`src/rtl/isa_shared.sv`:
```
// Shared ISA-level types for the execute/memory stages: memory op encoding, LSU states, lane helpers.
`timescale 1ns/1ps
package isa_shared;

    localparam int XLEN       = 32;
    localparam int BYTE_LANES = XLEN / 8;

    typedef enum logic [3:0] {
        MEM_NONE = 4'd0,
        MEM_LB   = 4'd1,
        MEM_LH   = 4'd2,
        MEM_LW   = 4'd3,
        MEM_LBU  = 4'd4,
        MEM_LHU  = 4'd5,
        MEM_SB   = 4'd6,
        MEM_SH   = 4'd7,
        MEM_SW   = 4'd8
    } mem_ops_e;

    typedef enum logic [1:0] {
        ST_IDLE = 2'd0,
        ST_REQ  = 2'd1,
        ST_WAIT = 2'd2,
        ST_RESP = 2'd3
    } lsu_state_e;

    function automatic logic is_load(input mem_ops_e op);
        return (op == MEM_LB) || (op == MEM_LH) || (op == MEM_LW) ||
               (op == MEM_LBU) || (op == MEM_LHU);
    endfunction

    function automatic logic is_store(input mem_ops_e op);
        return (op == MEM_SB) || (op == MEM_SH) || (op == MEM_SW);
    endfunction

    function automatic logic is_misaligned(input mem_ops_e op, input logic [1:0] off);
        logic bad;
        bad = 1'b0;
        case (op)
            MEM_LH, MEM_LHU, MEM_SH: bad = off[0];
            MEM_LW, MEM_SW:          bad = (off != 2'b00);
            default:                 bad = 1'b0;
        endcase
        return bad;
    endfunction

endpackage

```
`src/rtl/load_align.sv`:
```
// Load lane select and sign/zero extension of a raw memory word.
// Latency: combinational. Backpressure: none (pure function of its inputs).
`timescale 1ns/1ps
module load_align
    import isa_shared::*;
(
    input  logic [XLEN-1:0] mem_rdata,
    input  logic [1:0]      off,
    input  mem_ops_e        mem_op,
    output logic [XLEN-1:0] ld_data
);

    logic [7:0]  byte_sel;
    logic [15:0] half_sel;

    always_comb begin
        byte_sel = mem_rdata[{off, 3'b000} +: 8];
        half_sel = off[1] ? mem_rdata[31:16] : mem_rdata[15:0];
        ld_data  = '0;
        case (mem_op)
            MEM_LB:  ld_data = {{24{byte_sel[7]}}, byte_sel};
            MEM_LBU: ld_data = {24'b0, byte_sel};
            MEM_LH:  ld_data = {{16{half_sel[15]}}, half_sel};
            MEM_LHU: ld_data = {16'b0, half_sel};
            MEM_LW:  ld_data = mem_rdata;
            default: ld_data = '0;
        endcase
    end

endmodule

```
`src/rtl/lsu.sv`:
```
// Load/store unit: single-outstanding req/gnt/rvalid bus master with valid/ready writeback.
// Latency: pass-through/fault 1 cycle; load >= 3 cycles (gnt and rvalid dependent).
// Backpressure: in_ready only in IDLE; RESP holds all outputs until out_ready.
`timescale 1ns/1ps
module lsu
    import isa_shared::*;
#(
    parameter int DATA_WIDTH     = 32,
    parameter int ADDR_WIDTH     = 32,
    parameter int REG_ADDR_WIDTH = 5
) (
    input  logic                      clk,
    input  logic                      rst_n,
    input  logic                      in_valid,
    output logic                      in_ready,
    input  logic [ADDR_WIDTH-1:0]     alu_result,
    input  logic [DATA_WIDTH-1:0]     store_data,
    input  mem_ops_e                  mem_op,
    input  logic [REG_ADDR_WIDTH-1:0] rd_in,
    output logic                      out_valid,
    input  logic                      out_ready,
    output logic [DATA_WIDTH-1:0]     out_data,
    output logic [REG_ADDR_WIDTH-1:0] out_rd,
    output logic                      out_we,
    output logic                      out_misaligned,
    output logic                      mem_req,
    output logic                      mem_we,
    output logic [ADDR_WIDTH-1:0]     mem_addr,
    output logic [DATA_WIDTH-1:0]     mem_wdata,
    output logic [BYTE_LANES-1:0]     mem_wstrb,
    input  logic                      mem_gnt,
    input  logic                      mem_rvalid,
    input  logic [DATA_WIDTH-1:0]     mem_rdata
);

    lsu_state_e            state;
    mem_ops_e              op_q;
    logic [1:0]            off_q;
    logic [DATA_WIDTH-1:0] st_wdata;
    logic [BYTE_LANES-1:0] st_wstrb;
    logic [DATA_WIDTH-1:0] ld_data;

    assign in_ready = (state == ST_IDLE);

    // Store lanes are computed from the live inputs so they can be registered at accept.
    always_comb begin
        st_wdata = '0;
        st_wstrb = '0;
        case (mem_op)
            MEM_SB: begin
                st_wdata = {4{store_data[7:0]}};
                st_wstrb = 4'b0001 << alu_result[1:0];
            end
            MEM_SH: begin
                st_wdata = {2{store_data[15:0]}};
                st_wstrb = 4'b0011 << alu_result[1:0];
            end
            MEM_SW: begin
                st_wdata = store_data;
                st_wstrb = 4'b1111;
            end
            default: begin
                st_wdata = '0;
                st_wstrb = '0;
            end
        endcase
    end

    load_align u_load_align (
        .mem_rdata (mem_rdata),
        .off       (off_q),
        .mem_op    (op_q),
        .ld_data   (ld_data)
    );

    always_ff @(posedge clk) begin
        if (!rst_n) begin
            state          <= ST_IDLE;
            op_q           <= MEM_NONE;
            off_q          <= 2'b00;
            mem_req        <= 1'b0;
            mem_we         <= 1'b0;
            mem_addr       <= '0;
            mem_wdata      <= '0;
            mem_wstrb      <= '0;
            out_valid      <= 1'b0;
            out_data       <= '0;
            out_rd         <= '0;
            out_we         <= 1'b0;
            out_misaligned <= 1'b0;
        end else begin
            case (state)
                ST_IDLE: begin
                    if (in_valid) begin
                        op_q           <= mem_op;
                        off_q          <= alu_result[1:0];
                        out_rd         <= rd_in;
                        out_data       <= '0;
                        out_we         <= 1'b0;
                        out_misaligned <= 1'b0;
                        if (mem_op == MEM_NONE) begin
                            out_data  <= alu_result[DATA_WIDTH-1:0];
                            out_we    <= 1'b1;
                            out_valid <= 1'b1;
                            state     <= ST_RESP;
                        end else if (is_misaligned(mem_op, alu_result[1:0])) begin
                            out_misaligned <= 1'b1;
                            out_valid      <= 1'b1;
                            state          <= ST_RESP;
                        end else begin
                            mem_req   <= 1'b1;
                            mem_we    <= is_store(mem_op);
                            mem_addr  <= {alu_result[ADDR_WIDTH-1:2], 2'b00};
                            mem_wdata <= st_wdata;
                            mem_wstrb <= st_wstrb;
                            state     <= ST_REQ;
                        end
                    end
                end
                ST_REQ: begin
                    if (mem_gnt) begin
                        mem_req   <= 1'b0;
                        mem_we    <= 1'b0;
                        mem_wstrb <= '0;
                        if (is_load(op_q)) begin
                            state <= ST_WAIT;
                        end else begin
                            out_valid <= 1'b1;
                            state     <= ST_RESP;
                        end
                    end
                end
                ST_WAIT: begin
                    if (mem_rvalid) begin
                        out_data  <= ld_data;
                        out_we    <= 1'b1;
                        out_valid <= 1'b1;
                        state     <= ST_RESP;
                    end
                end
                ST_RESP: begin
                    if (out_ready) begin
                        out_valid <= 1'b0;
                        state     <= ST_IDLE;
                    end
                end
                default: state <= ST_IDLE;
            endcase
        end
    end

endmodule

```
`config.mk`:
```
export PLATFORM = ihp-sg13g2
export DESIGN_NAME = lsu
export DESIGN_NICKNAME = d
export VERILOG_FILES = /design/src/rtl/isa_shared.sv /design/src/rtl/load_align.sv /design/src/rtl/lsu.sv
export SDC_FILE = /design/constraint.sdc
export NUM_CORES = 1
export LEC_CHECK = 0
export ABC_AREA = 1
export BUFFER_PORTS_ARGS = -buffer_cell sg13g2_buf_4
export CORE_MARGIN = 20
export CORE_UTILIZATION = 49
export CTS_BUF_LIST = sg13g2_buf_8
export CTS_CLUSTER_SIZE = 5
export DETAILED_ROUTE_END_ITERATION = 8
export HOLD_SLACK_MARGIN = 0.08
export PLACE_DENSITY = 0.8
export RECOVER_POWER = 25
export SYNTH_ARGS = -nofsm -noshare
export SYNTH_HDL_FRONTEND = slang
export SYNTH_SLANG_ARGS = --single-unit
export TNS_END_PERCENT = 5
```
`constraint.sdc`:
```
create_clock -name clk -period 1.05 [get_ports clk]
set_input_delay 0.0525 -clock clk [delete_from_list [all_inputs] [get_ports clk]]
set_output_delay 0.0525 -clock clk [all_outputs]
set_load 0.005 [all_outputs]
```
==> results_dict.tcl, run 1 <==
set metrics [dict create \
    outcome "finished, violations left" \
    violations "max-fanout violations, negative setup slack" \
    drv_cap 0 \
    cp_data_arrival_time_ns 1.38 \
    portBuffers 219 \
    finalPower_w 0.01789 \
    routabilityCongestion 0.5836 \
    overflow 0 \
    htreeDepth 5 \
    synth_compound_area_share_pct 23.19 \
    reg2reg_depth 10 \
    startpoint_type "register" \
    tns_ns -6.963 \
    vdd_ir_drop_max_uv 16730 \
    grt_pass1_wl_um 56420 \
    dpl_worst_slack_ns -0.08026 \
    worstHoldPathCells 5 \
    setup_viol 92 \
    synthDistinctLibCells 27 \
    wirelength_um 39140 \
    min_to "out_data[27]" \
    synth_top_cell_by_area "dfrbpq_1" \
    cts.sinks 116 \
    dp.cells 1306 \
    r2r-start "state[1]" \
    detail_route.first_pass.iterations 5 \
    die_w_um 197.7 \
    synth_area_leaders "dfrbpq_1 47%, a21oi_1 14%, nand2_1 7.9%" \
    r2r_setup_slack_ns -0.16 \
    yosys.area.top_type_share_pct 46.66 \
    drv_fanout 1 \
    vias_per_cell 5.544 \
    max_freq_mhz 828.5 \
    dpl.hpwl_um 27720 \
    layout.cells.non_filler 1451 \
    fillers 871 \
    drt_iter0_markers 633 \
    cp_slowest_stage_delay_ns 0.20 \
    rsz0062_at_grt "yes" \
    synth_flop_cell "dfrbpq_1" \
    stdcell_area_mm2 0.01992 \
    power_density_mw_per_mm2 898.0 \
    clk_latency_ns 0.31 \
    ys_seq_area_share_pct 46.66 \
    worstMarginPinSlew_ns 0.2149 \
    syn_area_per_cell_um2 13.93 \
    synth-seq-cells 116 \
    reg2reg_to "out_data[21]" \
    core_mm2 0.02380 \
    area_growth_pct 63.60 \
    critPathKind "reg2reg" \
    layout_min_cycle_time_ns 1.207 \
    synthXorXnorAreaFrac_pct 0 \
    cts_root_buffer "buf_8" \
    cp-end-kind "register" \
    holdCritStartpoint "mem_rdata[27]" \
    crit_required_ns 1.22 \
    ant_nets 0 \
    synth-simple-area-share_pct 17.57 \
    synthMuxAreaShare_pct 0 \
    die-height_um 197.7 \
    place_area_mm2 0.01700 \
    design.die.area_mm2 0.03907 \
    ios 222 \
    track_usage_pct 12.89 \
    p_leak_nw 438.9 \
    clock_skew_ns 0.008970 \
    initial_core_util_pct 51.16 \
    worstHoldPathType "in2reg" \
    syn_inst 874 \
    fin_crit_sh_pct 115.0 \
    drc_errors 0 \
    nWellTaps 0 \
    hold_viol_final 0 \
    drive_gt1_share_pct 29.57 \
    antenna_found_initial 0 \
    grt_max_degree 17 \
    diodes 0 \
    wl_per_cell_um 26.98 \
    setup_ws_ns -0.1570 \
    synth_comb_area_leader "compound AO/OA/AOI/OAI gates" \
    synth_commonest_cells "184 x a21oi_1, 133 x nand2_1, 117 x inv_1" \
    critPathMaxFanout 8 \
    path_cells "inv_2 > nor2_2 > inv_4 > o21ai_1 > o21ai_1 > buf_2 > buf_8 > a21oi_1 > nand2_1 > a21oi_1" \
    cts_tree "done" \
    cts-buffers-inserted 49 \
    relSlewSlack_pct 91.43 \
    nets 1551 \
    path_clk_slew_ns 0.02 \
    crit_start "state[1]" \
    clk_path_buf_depth 3 \
    yosys.cell_count.top_type "a21oi_1" \
    crit_slowest_cell "dfrbpq_2" \
    synth_warnings 1 \
    syn-cell-area_mm2 0.01218 \
    vias 8045 \
    std_cell_rows 40 \
    grt_pass1_vias 7817 \
    slew_viol_final 0 \
]
critical path: cells and delay by family (launching register included):
kind,cells,cell delay [ns]
DFF,1,0.20
and+or+nand+nor,2,0.16
buffers and inverters,4,0.30
AOI/OAI and AO/OA,4,0.41
power by group:
group          switching, W  internal (W)  total [W]
logic               0.00280       0.00263    0.00544
clock network       0.00166       0.00344    0.00510
registers          0.000315       0.00704    0.00735
metal layers:
metal	GRT usage, %	routed length (um)	vias up
Metal5	0	0	-
Metal3	17.92	15390	404
Metal4	1.399	2976	0
Metal1	-	-	3963
Metal2	34.32	20780	3678
cell type report:
cell class	count	area, um2	area share, %
clock inverters	13	70.76	0.3552
tie cells	118	856.4	4.298
repair buffers	464	6173	30.98
flip-flops and latches	116	5690	28.56
clock buffers	49	1156	5.801
inverters	123	705.8	3.542
multi-input cells	568	5273	26.46
layout by cell type, fill, tap and decap left out, drive strengths merged:
cell type,n
nor2,72
o21ai,85
dfrbpq,116
tielo,2
inv,136
a22oi,10
a21oi,203
buf,414
tiehi,116
dlygate4sd3,76
nand4,1
nand3,36
nand2,139
nor3,1
nor2b,1
nand2b,3
dlygate4sd2,23
and2,17
flip-flops by register name, indices dropped and copies added (netlist names):
register        flops
out_data           32
mem_we              1
state               2
op_q                4
out_rd              5
mem_wdata          32
off_q               2
out_misaligned      1
out_we              1
out_valid           1
mem_addr           30
mem_req             1
mem_wstrb           4
per-stage QoR:
stage / hold WS (ns) / util [%]
2_1_floorplan: 0.1641 / -
3_3_place_gp: 0.2370 / 71.43
3_5_place_dp: 0.2420 / 71.43
4_1_cts: 0.08150 / 82.25
5_1_grt: 0.08665 / 83.70
6_report: 0.1032 / 83.70
cell families after synthesis:
family | after synthesis
AOI/OAI and AO/OA | 298
and+or+nand+nor | 270
buffers and inverters | 188
DFF | 116
other | 2
worst max-delay path by stage:
stage          slack (ns)            end
4_1_cts             -0.05   out_data[16]
2_1_floorplan       -0.01  mem_wdata[30]
6_report            -0.16   out_data[21]
5_1_grt             -0.25   out_data[20]
3_3_place_gp        -0.05   out_data[17]
3_5_place_dp        -0.08   out_data[15]
what timing repair did:
item	in CTS	in global routing
hold buffers	76	0
pin swaps	9	19
endpoints found under the hold margin	103	0
gates resized for setup	23	75
setup buffers	1	7
endpoints found under the setup margin	55	107
Note: power is estimated with default switching activity, not from simulation.
==> run 2: changes to the inputs <==
RECOVER_POWER = unset   (was 25)
==> results_dict.tcl, run 2 (same netlist as run 1, synthesis figures left out) <==
set metrics [dict create \
    outcome "finished, violations left" \
    violations "max-fanout violations, negative setup slack" \
    drive_gt1_share_pct 31.56 \
    relSlewSlack_pct 91.56 \
    nets 1551 \
    stdcell_area_mm2 0.01997 \
    die_w_um 197.7 \
    clk_path_buf_depth 3 \
    startpoint_type "register" \
    overflow 0 \
    power_density_mw_per_mm2 898.9 \
    track_usage_pct 12.89 \
    metal4_length_um 3139 \
    wirelength_um 39080 \
    drv_fanout 1 \
    finalPower_w 0.01795 \
    top_regs "mem_wdata (32), out_data (32), mem_addr (30)" \
    holdCritStartpoint "mem_rdata[27]" \
    crit_required_ns 1.23 \
    nWellTaps 0 \
    std_cell_rows 40 \
    fillers 865 \
    worstHoldPathCells 5 \
    setup_viol 94 \
    cp-end-kind "register" \
    place_area_mm2 0.01700 \
    clk_latency_ns 0.31 \
    crit_start "state[1]" \
    mostFrequentLayoutCells "241 x buf_4, 152 x a21oi_1, 128 x inv_1" \
    dr_wl_metal3_um 15350 \
    cp_data_arrival_time_ns 1.39 \
    tns_ns -7.114 \
    drv_cap 0 \
    clock_skew_ns 0.009103 \
    reg2reg_depth 10 \
    layout_min_cycle_time_ns 1.208 \
    reg2reg_to "out_data[20]" \
    pwr-share-comb_pct 30.5 \
    critPathMaxFanout 4 \
    core_mm2 0.02380 \
    wl_metal2_um 20590 \
    vias_per_cell 5.558 \
    grt_pass1_vias 7817 \
    rsz0062_at_grt "yes" \
    r2r_setup_slack_ns -0.16 \
    min_to "out_data[27]" \
    p_sw_share_pct 26.67 \
    setup_ws_ns -0.1581 \
    switching_power_w 0.004787 \
    diodes 0 \
    htreeDepth 5 \
    worstMarginPinSlew_ns 0.2117 \
    vdd_ir_drop_max_uv 16570 \
    antenna_found_initial 0 \
    wl_per_cell_um 26.93 \
    worstHoldPathType "in2reg" \
    detail_route.first_pass.iterations 4 \
    routabilityCongestion 0.5836 \
    hold_viol_final 0 \
    grt_pass1_wl_um 56420 \
    grt_max_degree 17 \
    seqPwrFrac_pct 41.0 \
    area_growth_pct 63.96 \
    path_clk_slew_ns 0.02 \
    highest_layer "Metal4" \
    dpl.hpwl_um 27720 \
    slew_viol_final 0 \
    cts_root_buffer "buf_8" \
    cts_tree "done" \
    layout_commonest_cell "buf_4" \
    max_freq_mhz 827.8 \
    drc_errors 0 \
    design.die.area_mm2 0.03907 \
    initial_core_util_pct 51.16 \
    die-height_um 197.7 \
    drt_iter0_markers 624 \
    p_clk_share_pct 28.4 \
    portBuffers 219 \
    fin_crit_sh_pct 115.1 \
    critPathKind "reg2reg" \
    r2r-start "state[1]" \
    ant_nets 0 \
    cts-buffers-inserted 49 \
    p_leak_nw 442.2 \
    cts.sinks 116 \
    ios 222 \
    vias 8064 \
    p_int_w 0.01316 \
]
-- run 2: cell types whose count changed in the layout (fill, tap and decap cells not counted), sizes merged --
cell	previous run	this run
dlygate4sd2	23	0
buf	414	437
-- run 2: final cells by class --
class	instances	area [um2]	share of cell area (%)
Timing Repair Buffer	464	6216	31.13
Sequential cell	116	5690	28.50
Multi-Input combinational cell	568	5273	26.41
Clock buffer	49	1156	5.788
Tie cell	118	856.4	4.289
Inverter	123	705.8	3.535
Clock inverter	13	70.76	0.3544
-- run 2: how the worst max path moves through the flow --
stage                    end  slack [ns]  depth (start not counted)
2_1_floorplan  mem_wdata[30]       -0.01                         10
3_3_place_gp    out_data[17]       -0.05                          9
3_5_place_dp    out_data[15]       -0.08                         10
4_1_cts         out_data[16]       -0.05                         10
5_1_grt         out_data[20]       -0.25                         10
6_report        out_data[20]       -0.16                         10
-- run 2: worst max-delay path, stage by stage, from the launching register on --
cell and delay, ns:
dfrbpq_2 0.20, inv_2 0.04, nor2_2 0.09, inv_4 0.04, o21ai_1 0.13, o21ai_1 0.11
buf_2 0.12, buf_2 0.09, a21oi_1 0.10, nand2_1 0.09, a21oi_2 0.07
-- run 2: routing by layer --
| metal | vias up | global-route usage [%] |
|---|---|---|
| Metal4 | 0 | 1.399 |
| Metal3 | 414 | 17.92 |
| Metal5 | - | 0 |
| Metal2 | 3693 | 34.32 |
| Metal1 | 3957 | - |
-- run 2: stage by stage --
stage          cells  hold WS (ns)  utilization (%)  setup WS (ns)
2_1_floorplan    990        0.1641                -       -0.01087
3_3_place_gp    1306        0.2370            71.43       -0.04891
3_5_place_dp    1306        0.2420            71.43       -0.08026
4_1_cts         1445       0.08150            82.25       -0.05302
5_1_grt         1451       0.08665            83.88        -0.2531
6_report        1451        0.1042            83.88        -0.1581
-- run 2: repair_timing --
action,in CTS,in global routing
setup endpoints to repair,55,107
setup buffers,1,7
pin swaps,9,19
endpoints found under the hold margin,103,0
hold buffers,76,0
gates resized for setup,23,75
-- run 2: power by group through the flow --
stage          combinational [W]  clock, W  sequential [W]
2_1_floorplan            0.00254         0         0.00730
5_1_grt                  0.00592   0.00535         0.00743
6_report                 0.00548   0.00510         0.00737
4_1_cts                  0.00498   0.00511         0.00735
3_5_place_dp             0.00468         0         0.00739
3_3_place_gp             0.00458         0         0.00736
